The PDK used here is ASAP7 with modified .lib files: the timing, capacitance and power values were changed, while the .lef, .gds and wire RC files are unchanged. All results below are for the modified .lib, and differ from what the original PDK gives.

`config.mk`:
```
export PLATFORM = asap7
export DESIGN_NAME = dcache_refill_ctrl
export DESIGN_NICKNAME = d
export VERILOG_FILES = /design/src/rtl/dcache_refill_ctrl.sv
export SDC_FILE = /design/constraint.sdc
export NUM_CORES = 1
export LEC_CHECK = 0
export ABC_AREA = 1
export BUFFER_PORTS_ARGS = -buffer_cell BUFx2_ASAP7_75t_R
export CAP_MARGIN = 0
export CORE_AREA = 1 1 20.7 20.9
export CORNER = TC
export CTS_CLUSTER_SIZE = 20
export DETAILED_ROUTE_END_ITERATION = 10
export DIE_AREA = 0 0 21.7 21.9
export GPL_ROUTABILITY_DRIVEN = 0
export PLACE_DENSITY_LB_ADDON = 0.08
export SLEW_MARGIN = 40
export SYNTH_ARGS = -nofsm -noshare
export SYNTH_HDL_FRONTEND = slang
export SYNTH_SLANG_ARGS = --single-unit
export TC_NLDM_LIB_FILES = /design/modified/asap7sc7p5t_AO_RVT_TT_nldm_211120.lib /design/modified/asap7sc7p5t_INVBUF_RVT_TT_nldm_220122.lib /design/modified/asap7sc7p5t_OA_RVT_TT_nldm_211120.lib /design/modified/asap7sc7p5t_SIMPLE_RVT_TT_nldm_211120.lib /design/modified/asap7sc7p5t_SEQ_RVT_TT_nldm_220123.lib
```
`constraint.sdc`:
```
# times in ps, capacitances in fF
create_clock -name clk -period 330 [get_ports clk]
set_clock_uncertainty 5 [all_clocks]
set_input_delay 49.5 -clock clk [delete_from_list [all_inputs] [get_ports clk]]
set_output_delay 49.5 -clock clk [all_outputs]
set_load 1 [all_outputs]
```
`src/rtl/dcache_refill_ctrl.sv`:
```
// Miss-handling controller for the 2-way set-associative data cache: selects a victim,
// writes it back when dirty, then requests a burst refill and streams it into the data RAM.
module dcache_refill_ctrl #(
  parameter int TAG_W      = 20,
  parameter int IDX_W      = 8,
  parameter int LINE_WORDS = 4,
  localparam int WORD_W    = $clog2(LINE_WORDS),
  localparam int LINE_W    = 32 * LINE_WORDS
) (
  input  logic              clk,
  input  logic              resetn,
  input  logic              miss_req,
  input  logic [31:0]       miss_addr,
  input  logic              way0_valid,
  input  logic              way1_valid,
  input  logic              way0_dirty,
  input  logic              way1_dirty,
  input  logic [TAG_W-1:0]  way0_tag,
  input  logic [TAG_W-1:0]  way1_tag,
  input  logic [LINE_W-1:0] way0_line,
  input  logic [LINE_W-1:0] way1_line,
  input  logic              lfsr_way,
  output logic              busy,
  output logic              wr_req,
  output logic [31:0]       wr_addr,
  output logic [LINE_W-1:0] wr_data,
  input  logic              wr_rdy,
  output logic              rd_req,
  output logic [31:0]       rd_addr,
  input  logic              rd_rdy,
  input  logic              ret_valid,
  input  logic              ret_last,
  input  logic [31:0]       ret_data,
  output logic              refill_we,
  output logic              refill_way,
  output logic [IDX_W-1:0]  refill_index,
  output logic [WORD_W-1:0] refill_word,
  output logic [31:0]       refill_data,
  output logic [TAG_W-1:0]  refill_tag,
  output logic              done,
  output logic [2:0]        fsm_state
);

  // Handshake: wr_req/rd_req stay high with stable address/data until the cycle
  // in which the matching *_rdy is sampled high; ret_valid beats need no ready.

  localparam int OFF_W = 32 - TAG_W - IDX_W;
  localparam int CNT_W = WORD_W + 1;
  localparam logic [CNT_W-1:0] CNT_LIMIT = CNT_W'(LINE_WORDS);

  typedef enum logic [2:0] {
    IDLE    = 3'd0,
    WB_REQ  = 3'd1,
    RD_REQ  = 3'd2,
    RD_WAIT = 3'd3,
    DONE    = 3'd4
  } state_t;

  state_t state, state_next;

  logic [TAG_W-1:0]  miss_tag_q;
  logic [IDX_W-1:0]  index_q;
  logic [TAG_W-1:0]  victim_tag_q;
  logic [LINE_W-1:0] victim_line_q;
  logic              victim_way_q;
  logic [CNT_W-1:0]  beat_cnt;

  logic              victim_way;
  logic              victim_valid;
  logic              victim_dirty;
  logic              unused_addr_bits;

  assign unused_addr_bits = ^miss_addr[OFF_W-1:0];

  // Prefer an empty way; only consult the LFSR when the set is full.
  always_comb begin
    victim_way = 1'b0;
    if (!way0_valid)      victim_way = 1'b0;
    else if (!way1_valid) victim_way = 1'b1;
    else                  victim_way = lfsr_way;
    victim_valid = victim_way ? way1_valid : way0_valid;
    victim_dirty = victim_way ? way1_dirty : way0_dirty;
  end

  always_ff @(posedge clk or negedge resetn) begin
    if (!resetn) state <= IDLE;
    else         state <= state_next;
  end

  always_comb begin
    state_next = state;
    case (state)
      IDLE:    if (miss_req) state_next = (victim_valid && victim_dirty) ? WB_REQ : RD_REQ;
      WB_REQ:  if (wr_rdy) state_next = RD_REQ;
      RD_REQ:  if (rd_rdy) state_next = RD_WAIT;
      RD_WAIT: if (ret_valid && ret_last) state_next = DONE;
      DONE:    state_next = IDLE;
      default: state_next = IDLE;
    endcase
  end

  assign busy      = (state != IDLE);
  assign wr_req    = (state == WB_REQ);
  assign rd_req    = (state == RD_REQ);
  assign wr_addr   = wr_req ? {victim_tag_q, index_q, {OFF_W{1'b0}}} : 32'd0;
  assign wr_data   = wr_req ? victim_line_q : '0;
  assign rd_addr   = rd_req ? {miss_tag_q, index_q, {OFF_W{1'b0}}} : 32'd0;
  assign fsm_state = state;

  assign refill_way   = victim_way_q;
  assign refill_index = index_q;
  assign refill_tag   = miss_tag_q;

  always_ff @(posedge clk or negedge resetn) begin
    if (!resetn) begin
      miss_tag_q    <= '0;
      index_q       <= '0;
      victim_tag_q  <= '0;
      victim_line_q <= '0;
      victim_way_q  <= 1'b0;
      beat_cnt      <= '0;
      refill_we     <= 1'b0;
      refill_word   <= '0;
      refill_data   <= '0;
      done          <= 1'b0;
    end else begin
      refill_we <= 1'b0;
      done      <= 1'b0;

      if (state == IDLE && miss_req) begin
        miss_tag_q    <= miss_addr[31 -: TAG_W];
        index_q       <= miss_addr[OFF_W +: IDX_W];
        victim_way_q  <= victim_way;
        victim_tag_q  <= victim_way ? way1_tag : way0_tag;
        victim_line_q <= victim_way ? way1_line : way0_line;
        beat_cnt      <= '0;
      end

      if (state == RD_REQ) beat_cnt <= '0;

      // Beats past the end of the line are dropped; the counter parks at the limit.
      if (state == RD_WAIT && ret_valid) begin
        if (beat_cnt < CNT_LIMIT) begin
          refill_we   <= 1'b1;
          refill_word <= beat_cnt[WORD_W-1:0];
          refill_data <= ret_data;
          beat_cnt    <= beat_cnt + CNT_W'(1);
        end
        if (ret_last) done <= 1'b1;
      end
    end
  end

endmodule
```
`asap7_excerpts/config.mk`:
```
# Some lines of asap7/config.mk
# A value set with ?= is a default, which the design's own settings replace.
export DONT_USE_CELLS          = *x1p*_ASAP7* *xp*_ASAP7*
export DONT_USE_CELLS          += SDF* ICG*
export PLACE_DENSITY ?= 0.60
export MIN_ROUTING_LAYER       ?= M2
export MIN_CLK_ROUTING_LAYER   ?= M4
export MAX_ROUTING_LAYER       ?= M7
```
`asap7_excerpts/tech.lef`:
```
# Some lines of asap7/lef/asap7_tech_1x_201209.lef
LAYER M2
  TYPE ROUTING ;
  DIRECTION HORIZONTAL ;
  WIDTH 0.018 ;
  PITCH 0.045 0.036 ;
END M2
LAYER M3
  TYPE ROUTING ;
  DIRECTION VERTICAL ;
  PITCH 0.036 ;
  WIDTH 0.018 ;
END M3
LAYER M4
  TYPE ROUTING ;
  DIRECTION HORIZONTAL ;
  PITCH 0.048 ;
  WIDTH 0.024 ;
END M4
LAYER M5
  TYPE ROUTING ;
  DIRECTION VERTICAL ;
  PITCH 0.048 ;
  WIDTH 0.024 ;
END M5
LAYER M6
  TYPE ROUTING ;
  DIRECTION HORIZONTAL ;
  PITCH 0.064 ;
  WIDTH 0.032 ;
END M6
LAYER M7
  TYPE ROUTING ;
  DIRECTION VERTICAL ;
  PITCH 0.064 ;
  WIDTH 0.032 ;
  TYPE ROUTING ;
  DIRECTION VERTICAL ;
END M7
# Some lines of asap7/lef/asap7sc7p5t_28_R_1x_220121a.lef
SITE asap7sc7p5t
  CLASS CORE ;
  SIZE 0.054 BY 0.270 ;
END asap7sc7p5t
```
`asap7_excerpts/setRC.tcl`:
```
# Some lines of asap7/setRC.tcl
# Resistance in kohm and capacitance in fF, per um of wire. Final timing uses extracted values instead.
set_layer_rc -layer M2 -resistance 4.62311E-02 -capacitance 1.84542E-01
set_layer_rc -layer M3 -resistance 3.63251E-02 -capacitance 1.53955E-01
set_layer_rc -layer M4 -resistance 2.03083E-02 -capacitance 1.89434E-01
set_layer_rc -layer M5 -resistance 1.93005E-02 -capacitance 1.71593E-01
set_layer_rc -layer M6 -resistance 1.18619E-02 -capacitance 1.76146E-01
set_layer_rc -layer M7 -resistance 1.25311E-02 -capacitance 1.47030E-01
set_wire_rc -signal -resistance 3.23151E-02 -capacitance 1.73323E-01
set_wire_rc -clock -resistance 5.13971E-02 -capacitance 1.44549E-01
```
`asap7_excerpts/modified/cells.lib`:
```
/* modified .lib (not the original values) */
/* Excerpt of the modified library that the flow read. It holds, for a selection of cell families,
   the type with the most instances after synthesis of run 1. It also covers part of the worst setup
   path after synthesis of run 1. Delay tables are given for some arcs of that path, cut to the rows
   and columns near its slews and loads. The other tables are samples, cut to their first index
   points. All files have the units and conditions of the first. Other cells, attributes and tables
   are omitted. */
/* /design/modified/asap7sc7p5t_AO_RVT_TT_nldm_211120.lib (modified) */
library (asap7sc7p5t_AO_RVT_TT_nldm_211120) {
  delay_model : table_lookup;
  capacitive_load_unit (1,ff);
  leakage_power_unit : "1pW";
  time_unit : "1ps";
  voltage_unit : "1V";
  nom_voltage : 0.7;
  lu_table_template (delay_template_7x7_x1) {
    variable_1 : input_net_transition;
    variable_2 : total_output_net_capacitance;
  }
  cell (AO21x1_ASAP7_75t_R) {
    area : 0.08748;
    leakage_power () {
      value : 156.52;
    }
    pin (Y) {
      direction : output;
      function : "(A1 * A2) + (B)";
      max_capacitance : 46.08;
      timing () {
        related_pin : "A1";
        timing_sense : positive_unate;
        timing_type : combinational;
        cell_rise (delay_template_7x7_x1) {
          index_1 ("5, 10");
          index_2 ("0.72, 1.44, 2.88");
          values ( \
            "8.75082, 10.4684, 13.5894", \
            "9.33228, 11.049, 14.1671" \
          );
        }
      }
    }
    pin (A1) {
      direction : input;
      capacitance : 0.600507;
    }
    pin (A2) {
      direction : input;
      capacitance : 0.615622;
    }
    pin (B) {
      direction : input;
      capacitance : 0.616396;
    }
  }
}
/* /design/modified/asap7sc7p5t_INVBUF_RVT_TT_nldm_220122.lib (modified) */
library (asap7sc7p5t_INVBUF_RVT_TT_nldm_211120) {
  lu_table_template (delay_template_7x7_x1) {
    variable_1 : input_net_transition;
    variable_2 : total_output_net_capacitance;
  }
  cell (BUFx2_ASAP7_75t_R) {
    area : 0.0729;
    leakage_power () {
      value : 141.883;
    }
    pin (Y) {
      direction : output;
      function : "A";
      max_capacitance : 92.16;
      timing () {
        related_pin : "A";
        timing_sense : positive_unate;
        timing_type : combinational;
        cell_rise (delay_template_7x7_x1) {
          index_1 ("10, 20, 40");
          index_2 ("2.88, 5.76, 11.52, 23.04");
          values ( \
            "12.445, 15.8933, 22.3375, 35.1222", \
            "14.2884, 17.6597, 24.1023, 36.9135", \
            "17.3824, 20.7888, 27.2591, 40.0373" \
          );
        }
      }
    }
    pin (A) {
      direction : input;
      capacitance : 0.512908;
    }
  }
  cell (BUFx6f_ASAP7_75t_R) {
    area : 0.1458;
    pin (Y) {
      direction : output;
      function : "A";
      max_capacitance : 184.32;
      timing () {
        related_pin : "A";
        timing_sense : positive_unate;
        timing_type : combinational;
        cell_fall (delay_template_7x7_x1) {
          index_1 ("10, 20");
          index_2 ("2.88, 5.76, 11.52");
          values ( \
            "9.90405, 11.1643, 13.274", \
            "11.9058, 13.1482, 15.2582" \
          );
        }
      }
    }
    pin (A) {
      direction : input;
      capacitance : 1.15476;
    }
  }
  cell (INVx1_ASAP7_75t_R) {
    area : 0.04374;
    leakage_power () {
      value : 63.4369;
    }
    pin (Y) {
      direction : output;
      function : "!A";
      max_capacitance : 46.08;
      timing () {
        related_pin : "A";
        timing_sense : negative_unate;
        timing_type : combinational;
        cell_rise (delay_template_7x7_x1) {
          index_1 ("5, 10");
          index_2 ("1.44, 2.88, 5.76");
          values ( \
            "7.18411, 11.3701, 19.6922", \
            "8.47961, 12.6384, 20.9787" \
          );
        }
      }
    }
    pin (A) {
      direction : input;
      capacitance : 0.675722;
    }
  }
}
/* /design/modified/asap7sc7p5t_OA_RVT_TT_nldm_211120.lib (modified) */
library (asap7sc7p5t_OA_RVT_TT_nldm_211120) {
  lu_table_template (delay_template_7x7_x1) {
    variable_1 : input_net_transition;
    variable_2 : total_output_net_capacitance;
  }
  power_lut_template (power_template_7x7_x1) {
    variable_1 : input_transition_time;
    variable_2 : total_output_net_capacitance;
  }
  cell (OAI21x1_ASAP7_75t_R) {
    area : 0.11664;
    leakage_power () {
      value : 130.279;
    }
    pin (Y) {
      direction : output;
      function : "(!A1 * !A2) + (!B)";
      max_capacitance : 46.08;
      timing () {
        related_pin : "A1";
        timing_sense : negative_unate;
        timing_type : combinational;
        cell_rise (delay_template_7x7_x1) {
          index_1 ("5, 10");
          index_2 ("0.72, 1.44");
          values ( \
            "5.68238, 7.24977", \
            "6.51673, 8.09985" \
          );
        }
      }
      internal_power () {
        related_pin : "B";
        when : "(!A1 * A2)";
        rise_power (power_template_7x7_x1) {
          index_1 ("5, 10");
          index_2 ("0.72, 1.44, 2.88");
          values ( \
            "0.489623, 0.494882, 0.503332", \
            "0.475361, 0.484885, 0.488347" \
          );
        }
      }
    }
    pin (A1) {
      direction : input;
      capacitance : 0.934416;
    }
    pin (A2) {
      direction : input;
      capacitance : 0.800097;
    }
    pin (B) {
      direction : input;
      capacitance : 1.05058;
    }
  }
}
/* /design/modified/asap7sc7p5t_SIMPLE_RVT_TT_nldm_211120.lib (modified) */
library (asap7sc7p5t_SIMPLE_RVT_TT_nldm_211120) {
  lu_table_template (delay_template_7x7_x1) {
    variable_1 : input_net_transition;
    variable_2 : total_output_net_capacitance;
  }
  power_lut_template (power_template_7x7_x1) {
    variable_1 : input_transition_time;
    variable_2 : total_output_net_capacitance;
  }
  cell (AND3x1_ASAP7_75t_R) {
    area : 0.08748;
    leakage_power () {
      value : 177.338;
    }
    pin (Y) {
      direction : output;
      function : "(A * B * C)";
      max_capacitance : 46.08;
      timing () {
        related_pin : "B";
        timing_sense : positive_unate;
        timing_type : combinational;
        cell_rise (delay_template_7x7_x1) {
          index_1 ("10, 20, 40");
          index_2 ("0.72, 1.44");
          values ( \
            "14.7011, 16.9819", \
            "16.0808, 18.3486", \
            "18.456, 20.8015" \
          );
        }
      }
    }
    pin (A) {
      direction : input;
      capacitance : 0.57796;
    }
    pin (B) {
      direction : input;
      capacitance : 0.541955;
    }
    pin (C) {
      direction : input;
      capacitance : 0.541244;
    }
  }
  cell (NAND2x1_ASAP7_75t_R) {
    area : 0.08748;
    leakage_power () {
      value : 126.817;
    }
    pin (Y) {
      direction : output;
      function : "(!A) + (!B)";
      max_capacitance : 46.08;
      timing () {
        related_pin : "A";
        timing_sense : negative_unate;
        timing_type : combinational;
        cell_rise (delay_template_7x7_x1) {
          index_1 ("5, 10");
          index_2 ("0.72, 1.44");
          values ( \
            "6.01872, 7.73795", \
            "7.01365, 8.78932" \
          );
        }
      }
    }
    pin (A) {
      direction : input;
      capacitance : 0.960478;
    }
    pin (B) {
      direction : input;
      capacitance : 0.960621;
    }
  }
  cell (NOR2x1_ASAP7_75t_R) {
    area : 0.08748;
    leakage_power () {
      value : 77.9597;
    }
    pin (Y) {
      direction : output;
      function : "(!A * !B)";
      max_capacitance : 46.08;
      timing () {
        related_pin : "A";
        timing_sense : negative_unate;
        timing_type : combinational;
        cell_rise (delay_template_7x7_x1) {
          index_1 ("5, 10, 20");
          index_2 ("0.72, 1.44, 2.88");
          values ( \
            "6.64724, 8.65669, 12.6153", \
            "7.72415, 9.74946, 13.7287", \
            "9.43397, 11.6876, 15.6882" \
          );
        }
      }
      internal_power () {
        related_pin : "B";
        rise_power (power_template_7x7_x1) {
          index_1 ("5, 10");
          index_2 ("0.72, 1.44, 2.88");
          values ( \
            "0.216677, 0.220923, 0.223975", \
            "0.209807, 0.216342, 0.218154" \
          );
        }
      }
    }
    pin (A) {
      direction : input;
      capacitance : 0.961306;
    }
    pin (B) {
      direction : input;
      capacitance : 0.976493;
    }
  }
  cell (TIEHIx1_ASAP7_75t_R) {
    area : 0.04374;
    leakage_power () {
      value : 0.797918;
    }
    pin (H) {
      direction : output;
      function : "1";
    }
  }
}
/* /design/modified/asap7sc7p5t_SEQ_RVT_TT_nldm_220123.lib (modified) */
library (asap7sc7p5t_SEQ_RVT_TT_nldm_220123) {
  lu_table_template (delay_template_7x7) {
    variable_1 : input_net_transition;
    variable_2 : total_output_net_capacitance;
  }
  power_lut_template (passive_power_template_7x1) {
    variable_1 : input_transition_time;
  }
  cell (DFFASRHQNx1_ASAP7_75t_R) {
    area : 0.37908;
    leakage_power () {
      value : 473.23;
    }
    pin (QN) {
      direction : output;
      function : "IQN";
      max_capacitance : 46.08;
      timing () {
        related_pin : "CLK";
        timing_sense : non_unate;
        timing_type : rising_edge;
        cell_fall (delay_template_7x7) {
          index_1 ("5, 10");
          index_2 ("0.72, 1.44");
          values ( \
            "31.9129, 35.4611", \
            "32.957, 36.5133" \
          );
        }
      }
    }
    pin (CLK) {
      direction : input;
      capacitance : 0.361061;
      internal_power () {
        when : "(!D * !RESETN * !SETN * !QN)";
        rise_power (passive_power_template_7x1) {
          index_1 ("5, 10, 20");
          values ( \
            "0.234972, 0.232415, 0.228121" \
          );
        }
      }
    }
    pin (D) {
      direction : input;
      capacitance : 0.43811;
    }
    pin (RESETN) {
      direction : input;
      capacitance : 0.577036;
    }
    pin (SETN) {
      direction : input;
      capacitance : 0.841971;
    }
    ff (IQN,IQNN) {
      clear : "!SETN";
      clocked_on : "CLK";
      next_state : "!D";
      preset : "!RESETN";
    }
  }
}
```
Results with the modified .lib:
Cells and area after synthesis of run 1, for the excerpt's cell types

Instances and area:

| cell type                     | count | area of all instances (µm²) |
|---|---|---|
| NOR2x1                        | 374   | 32.718 |
| DFFASRHQNx1                   | 219   | 83.019 |
| OAI21x1                       | 155   | 18.079 |
| INVx1                         | 75    | 3.280 |
| BUFx2                         | 53    | 3.864 |
| AO21x1                        | 48    | 4.199 |
| AND3x1                        | 29    | 2.537 |
| NAND2x1                       | 10    | 0.875 |
| BUFx6f                        | 7     | 1.021 |
| TIEHIx1                       | 1     | 0.044 |
| types not in the excerpt (15) | 241   | 30.808 |
| total                         | 1212  | 180.442 |

Cell delays on the worst setup path before layout of run 1

Ideal clock, no wire load.

Path type: flip-flop to output port
Launch clock arrival: 0.0 ps

Arcs:

| cell type   | arc       | edges        | slew at the input (ps) | fanout | load (fF) | cell delay (ps) | output arrival (ps) |
|---|---|---|---|---|---|---|---|
| DFFASRHQNx1 | CLK -> QN | rise -> fall | 0.0                    | 1      | 1.15      | 33.0            | 33.0 |
| BUFx6f      | A -> Y    | fall -> fall | 15.3                   | 9      | 9.95      | 13.8            | 46.8 |
| INVx1       | A -> Y    | fall -> rise | 9.0                    | 4      | 2.85      | 12.3            | 59.1 |
| BUFx2       | A -> Y    | rise -> rise | 19.9                   | 10     | 5.38      | 17.2            | 76.3 |
| BUFx2       | A -> Y    | rise -> rise | 15.3                   | 10     | 5.88      | 17.0            | 93.2 |
| AND3x1      | B -> Y    | rise -> rise | 16.5                   | 1      | 1.00      | 16.5            | 109.7 |

Arrival time: 109.7 ps
Data required time: 275.5 ps
Setup slack: 165.8 ps

Results with the modified .lib:
==> metrics.md, run 1 <==
| Metric | Value |
|---|---|
| Number of port buffers | 622 |
| Die Ht | around 22 um |
| DRT Pass-1 Iters | 4 |
| Synth unique cells | 25 |
| LEAKAGE | between 200 and 250 nW |
| Share of the yosys chip area belonging to registers | 0.460 |
| Post-layout min period | 300 ps |
| Hpwl dp | 4100 um |
| Crit share post-route | 0.910 |
| H-tree lvl count | 1 |
| Vias per Instance | 6.70 |
| CP max stage cell | DFFASRHQNx1 |
| Largest stage delay on the critical path | about 58 ps |
| 1st-iter DRT viols | approximately 340 |
| Clock Latency Late Sink | around 52 ps |
| Routed len/inst | 2.30 um |
| IO Pins | 635 |
| Buf+Inv Stages, Crit Path | 3 |
| Final setup fails | 0 |
| Die W | 21.7 um |
| Area growth from synthesis to layout | 40.7% |
| CP Launch Type | flop |
| Core Area | approximately 390 um2 |
| Crit-path max FO | 61 |
| YS warnings | 1 |
| Largest net degree at the start of global routing | 81 |
| CP Cell Sequence | INVx2, NAND3x1, BUFx6f, NOR2x1, BUFx2 |
| Clock Tree Root | BUFx4 |
| Fin Hold WS | roughly 1.1 ps |
| Via Count | 15791 |
| First-pass GRT wire length | 7990 um |
| Post-Layout Cell Count | 2358 |
| Clock sinks | 219 |
| Placed instance count | 2119 |
| Clk slew on worst S/H paths | 9 ps |
| Max Clk Rate | between 3 and 4 GHz |
| CTS Buf Count | 27 |
| Mapped Cells | approximately 1200 |
| Max_slew headroom | 0.506 |
| Post-CTS setup buffer count | 0 |
| GRT Residual Overflow | 0 |
| Unrepaired setup endpoints after global routing | false |
| Worst EP required | 276 ps |
| Antenna diode count | 0 |
| DRC viols | 0 |
| Synthesized flop and latch total | 219 |
| TritonCTS clock tree | done |
| Power Dens Cells | between 15000 and 20000 mW/mm2 |
| Fin Setup TNS | 0 ps |
| DRT antenna net count | 0 |
| Family with the most delay on the worst path | flip-flops |
| Critical path endpoint category | output pin |
| Number of global-route vias before repair | 14241 |
| Final WL | approximately 5400 um |
| Die area | roughly 480 um2 |
| Slew Limit Fails | 0 |
| Status | completed |
| Hold Fails Final Rpt | 0 |
| Worst vdd ir | between 6000 and 7000 uV |
| Post-Syn Area | 180 um2 |
| Initial core utilization | 0.466 |
| Nets@finish | 2563 |
| Worst setup path class | flop to output pin |
| CTS Buffer Depth | 3 |
| CP arrival | 246 ps |
| Worst Tran Pin Value | 158 ps |
| Synth Area per Inst | ~0.15 um2 |
| Hold crit path type | primary input to async pin |
| Site row count | 73 |
| Tot GR Track Use | 0.131 |
| Share of cells above drive strength 1 | 0.414 |
| Max_cap viols | 0 |
==> sequential cells by signal, indices dropped and copies added, names as in the netlist <==
signal,cells
victim_line_q,128
refill_data,32
refill_tag,20
victim_tag_q,20
refill_index,8
beat_cnt,3
fsm_state,3
refill_word,2
done,1
refill_way,1
refill_we,1
==> routing by layer <==
metal | part of all wire | track usage | routed length (um) | vias up
M4 | 0.15 | 0.0772 | 827 | 405
M5 | 0.088 | 0.0706 | 476 | 0
M1 | - | - | - | 5749
M6 | 0 | 0 | 0 | 0
M2 | 0.33 | 0.280 | 1780 | 8301
M7 | 0 | 0 | 0 | -
M3 | 0.43 | 0.229 | 2350 | 1336
==> metrics by stage <==
step                utilization  total power (W)  setup slack (ps)  cell area [um2]
detailed placement        0.603          0.00317               100              234
global route              0.655          0.00395              10.9              254
CTS                       0.630          0.00377              43.2              244
finish                    0.655          0.00382              29.7              254
global placement          0.603          0.00316               102              234
floorplan                     -          0.00270               166              190
==> cells in the final DEF (no fill, tap or decap), types with 24 or more instances in the layout <==
cell type	instances
AND3x1	29
AO21x1	48
BUFx2	811
BUFx8	24
DFFASRHQNx1	219
INVx1	81
NOR2x1	374
OAI21x1	155
OAI22x1	149
TIEHIx1	219
==> final timing paths <==
path	startpoint	to	slack, ps	cells after the start
max in group asynchronous	resetn	victim_line_q[63]$_DFFE_PN0P_	220	2
min in group clk	way1_line[54]	victim_line_q[54]$_DFFE_PN0P_	3	3
min	resetn	refill_tag[17]$_DFFE_PN0P_	1	1
min reg2reg	refill_word[0]$_DFFE_PN0P_	refill_word[0]$_DFFE_PN0P_	27	1
max	fsm_state[0]$_DFFE_PN0P_	wr_data[99]	30	5
max reg2reg	fsm_state[2]$_DFFE_PN0P_	victim_line_q[63]$_DFFE_PN0P_	76	5
==> kinds of logic (layout without fill, tap and decap cells) <==
| family | count (synthesis) | after routing | share of synthesized area |
|---|---|---|---|
| other cells | 2 | 227 | 0.000485 |
| buf+inv | 190 | 965 | 0.0719 |
| compound gates | 373 | 373 | 0.256 |
| flops | 219 | 219 | 0.460 |
| simple gates | 428 | 428 | 0.211 |
==> final cells by class <==
type	instances	area, um2
tie cells	227	9.93
multi-input cells	801	84.4
clock inverters	18	1.04
clock buffers	32	5.09
repair buffers	837	62.7
flip-flops and latches	219	83.0
fillers	2133	134
well taps	146	4.26
inverters	78	3.48
==> power breakdown <==
part	switching [W]	leakage (nW)	internal, W	total, W
clock network	0.000264	8.22	0.000310	0.000573
logic	0.000791	138	0.000931	0.00172
registers	0.000331	61.9	0.00119	0.00152
==> timing repair <==
action | 4_1_cts | 5_1_grt
endpoints found under the hold margin | 62 | 118
resized for setup | 0 | 0
hold buffers | 62 | 126
==> synth_stat cells <==
library cell / instances / share of area
BUFx6f: 7 / 0.0057
AND2x4: 1 / 0.00081
AND2x2: 6 / 0.0029
NAND3x1: 3 / 0.0027
DFFASRHQNx1: 219 / 0.46
OAI22x1: 149 / 0.12
AND3x1: 29 / 0.014
TIEHIx1: 1 / 0.00024
NOR2x1: 374 / 0.18
AOI21x1: 1 / 0.00065
AO21x2: 18 / 0.010
NAND2x2: 1 / 0.00081
NAND3x2: 1 / 0.0016
OAI21x1: 155 / 0.10
AO21x1: 48 / 0.023
INVx2: 3 / 0.00097
BUFx4f: 3 / 0.0019
BUFx2: 53 / 0.021
NOR2x2: 3 / 0.0024
NAND2x1: 10 / 0.0048
BUFx3: 49 / 0.024
INVx1: 75 / 0.018
OA21x2: 1 / 0.00057
TIELOx1: 1 / 0.00024
AOI22x1: 1 / 0.00081
Note: power is estimated with default switching activity, not from simulation.
==> run 2: changes to the inputs <==
--- a/config.mk
+++ b/config.mk
@@ -15,6 +15,7 @@
 export DIE_AREA = 0 0 21.7 21.9
 export GPL_ROUTABILITY_DRIVEN = 0
 export PLACE_DENSITY_LB_ADDON = 0.08
+export REMOVE_ABC_BUFFERS = 1
 export SLEW_MARGIN = 40
 export SYNTH_ARGS = -nofsm -noshare
 export SYNTH_HDL_FRONTEND = slang
Results with the modified .lib:
==> run 2 against run 1 <==
  * Non-clock buffer count fell by 177
  * Die area did not move
  * Combinational power fell by 3%
  * Routed wire length fell by 0.57%
  * Sequential share of layout area rose by 1.8 points
  * Maximum frequency fell by 0.57%
  * Flip-flop and latch count did not move
  * Sequential power barely moved
==> metrics.md, run 2 (synthesis results as in run 1) <==
| Metric | Value |
|---|---|
| CTS Buffer Depth | 3 (unchanged) |
| Routed len/inst | 2.48 um (was 2.30 um) |
| Antenna diode count | 0 (unchanged) |
| Crit-path max FO | 58 (was 61) |
| CP Launch Type | flop (unchanged) |
| Clk pwr share | 0.149 (was 0.150) |
| Post-CTS resize count | 0 (unchanged) |
| Comb power frac | 0.445 (was 0.451) |
| CP arrival | 248 ps (was 246 ps) |
| Internal | 0.00239 W (was 0.00243 W) |
| M4 WL post-DR | 920 um (was 827 um) |
| Final setup fails | 0 (unchanged) |
| DRT Pass-1 Iters | 4 (unchanged) |
| Worst Tran Pin Value | 198 ps (was 158 ps) |
| Crit share post-route | 0.915 (was 0.910) |
| Net Sw Power | 0.00135 W (was 0.00139 W) |
| Hold crit path type | primary input to flop (was primary input to async pin) |
| CTS Buf Count | 26 (was 27) |
| Post-layout min period | 302 ps (was 300 ps) |
| Cells on Worst Hold Path | 2 |
| DRC viols | 0 (unchanged) |
| Via Count | 14915 (was 15791) |
| Largest net degree at the start of global routing | 88 (was 81) |
| Worst vdd ir | 4320 uV (was 6030 uV) |
| H-tree lvl count | 1 (unchanged) |
| Critical path endpoint category | output pin (unchanged) |
| Tot GR Track Use | 0.132 (was 0.131) |
| Placed instance count | 2122 (was 2119) |
| Number of global-route vias before repair | 14096 (was 14241) |
| Max Clk Rate | 3.31 GHz (was 3.33 GHz) |
| Reg2Reg Depth | 5 (unchanged) |
| Die Ht | 21.9 um (unchanged) |
| Unrepaired setup endpoints after global routing | false (unchanged) |
| Die area | 475 um2 (unchanged) |
| Initial core utilization | 0.466 (unchanged) |
| First-pass GRT wire length | 7970 um (was 7990 um) |
| Max_cap viols | 0 (unchanged) |
| Nets@finish | 2385 (was 2563) |
| Finished Core Util | 0.622 (was 0.655) |
| Die W | 21.7 um (unchanged) |
| DRT antenna net count | 0 (unchanged) |
| Setup crit start | fsm_state[0]$_DFFE_PN0P_ (unchanged) |
| Hpwl dp | 4150 um (was 4100 um) |
| TritonCTS clock tree | done (unchanged) |
| Slew Limit Fails | 0 (unchanged) |
| RR Startpoint | fsm_state[2]$_DFFE_PN0P_ (unchanged) |
| Clock sinks | 219 (unchanged) |
| DR WL M3 | 2230 um (was 2350 um) |
| Flip-flop count of the largest register after layout | 128 (unchanged) |
| Biggest register | victim_line_q (unchanged) |
| Fin Hold WS | 3.75 ps (was 1.12 ps) |
| Max_slew headroom | 0.380 (was 0.506) |
| Clock Tree Root | BUFx4 (unchanged) |
| Worst EP required | 276 ps (about the same) |
| Hold Fails Final Rpt | 0 (unchanged) |
| Number of port buffers | 622 (unchanged) |
| IO Pins | 635 (unchanged) |
| Finished Cell Area | 241 um2 (was 254 um2) |
| Min-delay src | ret_data[25] |
| Area growth from synthesis to layout | 33.5% (was 40.7%) |
| Largest registers | victim_line_q: 128 flops, refill_data: 32 flops (unchanged) |
| Clk slew on worst S/H paths | 8 ps (was 9 ps) |
| Core Area | 387 um2 (unchanged) |
| LEAKAGE | 195 nW (was 208 nW) |
| Share of cells above drive strength 1 | 0.360 (was 0.414) |
| Most frequent cells in the layout | BUFx2 (636), NOR2x1 (374), DFFASRHQNx1 (219), TIEHIx1 (219), OAI21x1 (155) (was BUFx2 (811), NOR2x1 (374), DFFASRHQNx1 (219), TIEHIx1 (219), OAI21x1 (155)) |
| DP Area | 234 um2 (about the same) |
| Seq pwr share | 0.406 (was 0.398) |
| WL M2 | 1670 um (was 1780 um) |
| Site row count | 73 (unchanged) |
| Worst setup path class | flop to output pin (unchanged) |
| Clock Latency Late Sink | 50 ps (was 52 ps) |
| Post-Layout Cell Count | 2177 (was 2358) |
| Most common cell after layout, fill and taps aside | BUFx2 (unchanged) |
| GRT Residual Overflow | 0 (unchanged) |
| Switching share of total power | 0.361 (was 0.363) |
| Final WL | 5400 um (was 5430 um) |
| Vias per Instance | 6.85 (was 6.70) |
| Status | completed (unchanged) |
| Power Dens Cells | 15500 mW/mm2 (was 15000 mW/mm2) |
| 1st-iter DRT viols | 229 (was 338) |
| Fillers | 2226 (was 2133) |
==> run 2: cell types whose count changed in the layout (fill, tap and decap cells not counted), sizes merged <==
cell / before / now
INV: 96 / 87
BUF: 869 / 697
==> run 2: path summary, 6_finish.rpt <==
path | slack (ps) | endpoint
worst max-delay path | 28 | wr_addr[29]
worst min-delay path | 4 | refill_data[25]$_DFFE_PN0P_
worst max register to register | 105 | victim_line_q[103]$_DFFE_PN0P_
worst min register to register | 27 | refill_word[0]$_DFFE_PN0P_
max in group asynchronous | 232 | refill_index[3]$_DFFE_PN0P_
min in group asynchronous | 6 | victim_tag_q[14]$_DFFE_PN0P_
==> run 2: final cells by class <==
class / count / area, um2 / area share
clock buffer: 37 / 5.45 / 0.0226
timing repair buffer: 660 / 50.0 / 0.207
sequential: 219 / 83.0 / 0.345
tap: 146 / 4.26 / 0.0177
multi-input combinational: 801 / 84.4 / 0.350
inverter: 78 / 3.48 / 0.0145
clock inverter: 9 / 0.394 / 0.00163
tie: 227 / 9.93 / 0.0412
==> run 2: critical path: stages (launching register included) <==
cell and delay (ps):
DFFASRHQNx1 58, INVx2 18, NAND3x1 23, BUFx10 20, NOR2x1 22, BUFx2 14
==> run 2: repair_timing <==
action	4_1_cts	5_1_grt
hold buffers	0	8
hold endpoints to repair	0	21
setup endpoints to repair	0	0
setup buffers	0	0
==> run 2: power by group through the flow <==
stage	Sequential (W)	Clock, W	Combinational [W]
after global routing	0.00154	0.000591	0.00174
after CTS	0.00152	0.000564	0.00166
after detailed placement	0.00152	0	0.00166
after global placement	0.00152	0	0.00164
after floorplan	0.00148	0	0.00143
final	0.00152	0.000557	0.00166
==> run 2: stage by stage <==
stage	setup TNS [ps]	setup slack, ps	total power [W]
6_report	0	28.0	0.00374
5_1_grt	0	27.4	0.00388
4_1_cts	0	43.7	0.00374
3_5_place_dp	0	99.1	0.00318
3_3_place_gp	0	102	0.00316
2_1_floorplan	-84434	-305	0.00292
==> run 2: per-layer routing <==
layer,up-vias,GRT usage,part of all wire
M7,-,0,0
M6,0,0,0
M5,0,0.0813,0.11
M4,450,0.0946,0.17
M3,1252,0.229,0.41
M2,7822,0.259,0.31
M1,5391,-,-
==> run 3: changes to the inputs <==
--- a/config.mk
+++ b/config.mk
@@ -5,14 +5,14 @@
 export SDC_FILE = /design/constraint.sdc
 export NUM_CORES = 1
 export LEC_CHECK = 0
-export ABC_AREA = 1
 export BUFFER_PORTS_ARGS = -buffer_cell BUFx2_ASAP7_75t_R
 export CAP_MARGIN = 0
-export CORE_AREA = 1 1 20.7 20.9
+export CORE_AREA = 1 1 20.9 21.1
 export CORNER = TC
+export CTS_BUF_LIST = BUFx4_ASAP7_75t_R
 export CTS_CLUSTER_SIZE = 20
 export DETAILED_ROUTE_END_ITERATION = 10
-export DIE_AREA = 0 0 21.7 21.9
+export DIE_AREA = 0 0 21.9 22.1
 export GPL_ROUTABILITY_DRIVEN = 0
 export PLACE_DENSITY_LB_ADDON = 0.08
 export REMOVE_ABC_BUFFERS = 1
Results with the modified .lib:
==> run 3 against run 2 <==
  * Global-route usage down 0.39 points
  * Largest cell class unchanged
  * Largest power group unchanged
  * Setup slack better by 7.6 ps
  * Clock power down 8.3%
==> metrics.md, run 3 <==
| Metric | Value |
|---|---|
| Share of the yosys chip area belonging to registers | 0.437 (was 0.460) |
| Max Clk Rate | 3.40 GHz (was 3.31 GHz) |
| LEAKAGE | 234 nW (was 195 nW) |
| Core Area | 397 um2 (was 387 um2) |
| Share of cells above drive strength 1 | 0.472 (was 0.360) |
| Worst EP required | 276 ps (about the same) |
| Die W | 21.9 um (was 21.7 um) |
| First-pass GRT wire length | 7870 um (was 7970 um) |
| Post-CTS resize count | 0 (unchanged) |
| Hold Buf Count CTS | 0 (unchanged) |
| Tot GR Track Use | 0.128 (was 0.132) |
| GRT Residual Overflow | 0 (unchanged) |
| Slew Limit Fails | 0 (unchanged) |
| Hold crit path type | primary input to async pin (was primary input to flop) |
| Biggest register | victim_line_q (unchanged) |
| Synth unique cells | 34 (was 25) |
| Die area | 484 um2 (was 475 um2) |
| Hold Fails Final Rpt | 0 (unchanged) |
| YS warnings | 1 (unchanged) |
| Vias per Instance | 6.60 (was 6.85) |
| Power Dens Cells | 15400 mW/mm2 (was 15500 mW/mm2) |
| Synth cell count leaders | INVx1 (220), DFFASRHQNx1 (219), NAND2x1 (153) (was NOR2x1 (374), DFFASRHQNx1 (219), OAI21x1 (155)) |
| Hpwl dp | 4130 um (was 4150 um) |
| CP arrival | 240 ps (was 248 ps) |
| Max_slew headroom | 0.458 (was 0.380) |
| Status | completed (unchanged) |
| Main area contributors after synthesis | DFFASRHQNx1 (44%), NOR2x2 (9.2%), AOI21x1 (9.1%), OA211x2 (9.1%), NAND2x1 (7.1%) (was DFFASRHQNx1 (46%), NOR2x1 (18%), OAI22x1 (12%), OAI21x1 (10%), BUFx3 (2.4%)) |
| Area of the multi-input gates | 85.8 um2 (was 84.4 um2) |
| Worst vdd ir | 5360 uV (was 4320 uV) |
| CTS Buf Count | 37 (was 26) |
| Unrepaired setup endpoints after global routing | false (unchanged) |
| Max_cap viols | 0 (unchanged) |
| Clock Tree Root | BUFx4 (unchanged) |
| Most common cell after layout, fill and taps aside | BUFx2 (unchanged) |
| Count leader, synth | INVx1 (was NOR2x1) |
| Mapped Cells | 1346 (was 1212) |
| Final WL | 5270 um (was 5400 um) |
| Worst setup path class | flop to output pin (unchanged) |
| Via Count | 15276 (was 14915) |
| Top cell type's share of synthesized area | 0.437 (was 0.460) |
| Crit-path max FO | 28 (was 58) |
| Post-layout min period | 294 ps (was 302 ps) |
| Final setup fails | 0 (unchanged) |
| Nets@finish | 2522 (was 2385) |
| Worst Tran Pin Value | 173 ps (was 198 ps) |
| Crit share post-route | 0.892 (was 0.915) |
| Clock Latency Late Sink | 48 ps (was 50 ps) |
| Ys async rst share | 1.00 (unchanged) |
| H-tree lvl count | 2 (was 1) |
| Largest net degree at the start of global routing | 92 (was 88) |
| TritonCTS clock tree | done (unchanged) |
| CTS Buffer Depth | 3 (unchanged) |
| Synthesized flop and latch total | 219 (unchanged) |
| Critical path endpoint category | output pin (unchanged) |
| Post-CTS setup buffer count | 0 (unchanged) |
| Area leader, netlist | DFFASRHQNx1 (unchanged) |
| 1st-iter DRT viols | 360 (was 229) |
| Most frequent cells in the layout | BUFx2 (621), INVx1 (227), DFFASRHQNx1 (219), TIEHIx1 (219), NAND2x1 (153) (was BUFx2 (636), NOR2x1 (374), DFFASRHQNx1 (219), TIEHIx1 (219), OAI21x1 (155)) |
| Flip-flop count of the largest register after layout | 128 (unchanged) |
| Site row count | 74 (was 73) |
| Initial core utilization | 0.478 (was 0.466) |
| DRC viols | 0 (unchanged) |
| Ys flop type | DFFASRHQNx1 (unchanged) |
| Post-Syn Area | 190 um2 (was 180 um2) |
| Die Ht | 22.1 um (was 21.9 um) |
| Clock sinks | 219 (unchanged) |
| DRT Pass-1 Iters | 4 (unchanged) |
| Total Power | 0.00382 W (was 0.00374 W) |
| Routed len/inst | 2.27 um (was 2.48 um) |
| Number of global-route vias before repair | 14407 (was 14096) |
| Number of port buffers | 622 (unchanged) |
| Clk slew on worst S/H paths | 11 ps (was 8 ps) |
| Antenna diode count | 0 (unchanged) |
| Largest registers | victim_line_q: 128 flops, refill_data: 32 flops (unchanged) |
| Storage element area | 83.0 um2 (unchanged) |
| Synth Area per Inst | 0.141 um2 (was 0.149 um2) |
| Fillers | 2294 (was 2226) |
| CP Launch Type | flop (unchanged) |
| IO Pins | 635 (unchanged) |
| Area growth from synthesis to layout | 30.4% (was 33.5%) |
| DRT antenna net count | 0 (unchanged) |
| Fin Setup TNS | 0 ps (unchanged) |
-- run 3: metrics by stage --
step	std cells	hold slack [ps]	util	instance area, um2	setup WS, ps
final	2316	6.87	0.623	247	35.6
after global routing	2316	3.23	0.623	247	28.4
after CTS	2316	10.1	0.623	247	39.2
after detailed placement	2259	28.9	0.610	242	92.2
after global placement	2259	28.9	0.610	242	93.9
after floorplan	1458	28.0	-	189	-695
-- run 3: cell type report --
cell class / count / area share
inverter: 224 / 0.0404
timing repair buffer: 653 / 0.198
sequential: 219 / 0.335
tie: 227 / 0.0401
multi-input combinational: 788 / 0.347
tap: 148 / 0.0174
clock inverter: 8 / 0.00147
clock buffer: 49 / 0.0202
-- run 3: cell families (layout without fill, tap and decap cells) --
group | count (synthesis) | after routing | share of synthesized area
and+or+nand+nor | 418 | 418 | 0.234
AOI/OAI and AO/OA | 369 | 369 | 0.217
buffers and inverters | 337 | 934 | 0.110
DFF | 219 | 219 | 0.437
other | 2 | 227 | 0.000461
xor gates and xnor gates | 1 | 1 | 0.000922
-- run 3: power by group --
group | switching, W | leakage, nW | internal [W] | total [W]
clock | 0.000237 | 6.37 | 0.000273 | 0.000511
sequential | 0.000351 | 66.2 | 0.00117 | 0.00152
combinational | 0.000923 | 161 | 0.000867 | 0.00179
-- run 3: final timing paths --
kind	cells after the start	to	slack, ps	from
min in group clk	3	refill_data[5]$_DFFE_PN0P_	13	ret_data[5]
worst max-delay path	5	wr_data[61]	36	fsm_state[0]$_DFFE_PN0P_
worst min-delay path	1	refill_data[30]$_DFFE_PN0P_	7	resetn
worst min register to register	1	victim_tag_q[11]$_DFFE_PN0P_	29	victim_tag_q[11]$_DFFE_PN0P_
worst max register to register	4	victim_line_q[17]$_DFFE_PN0P_	95	fsm_state[0]$_DFFE_PN0P_
max in group asynchronous	2	refill_tag[0]$_DFFE_PN0P_	213	resetn
-- run 3: worst max-delay path, cell delays in order, from the launching register on --
cell and delay [ps]:
DFFASRHQNx1 58, OR3x1 37, BUFx3 20, BUFx6f 18, NOR2x2 12, BUFx2 12
-- run 3: layer usage --
metal,global-route usage,vias to the layer above,wire length (um)
M7,0,-,0
M5,0.0624,4,469
M3,0.229,1269,2270
M6,0,0,3
M4,0.0720,417,821
M1,-,5689,-
M2,0.277,7897,1700
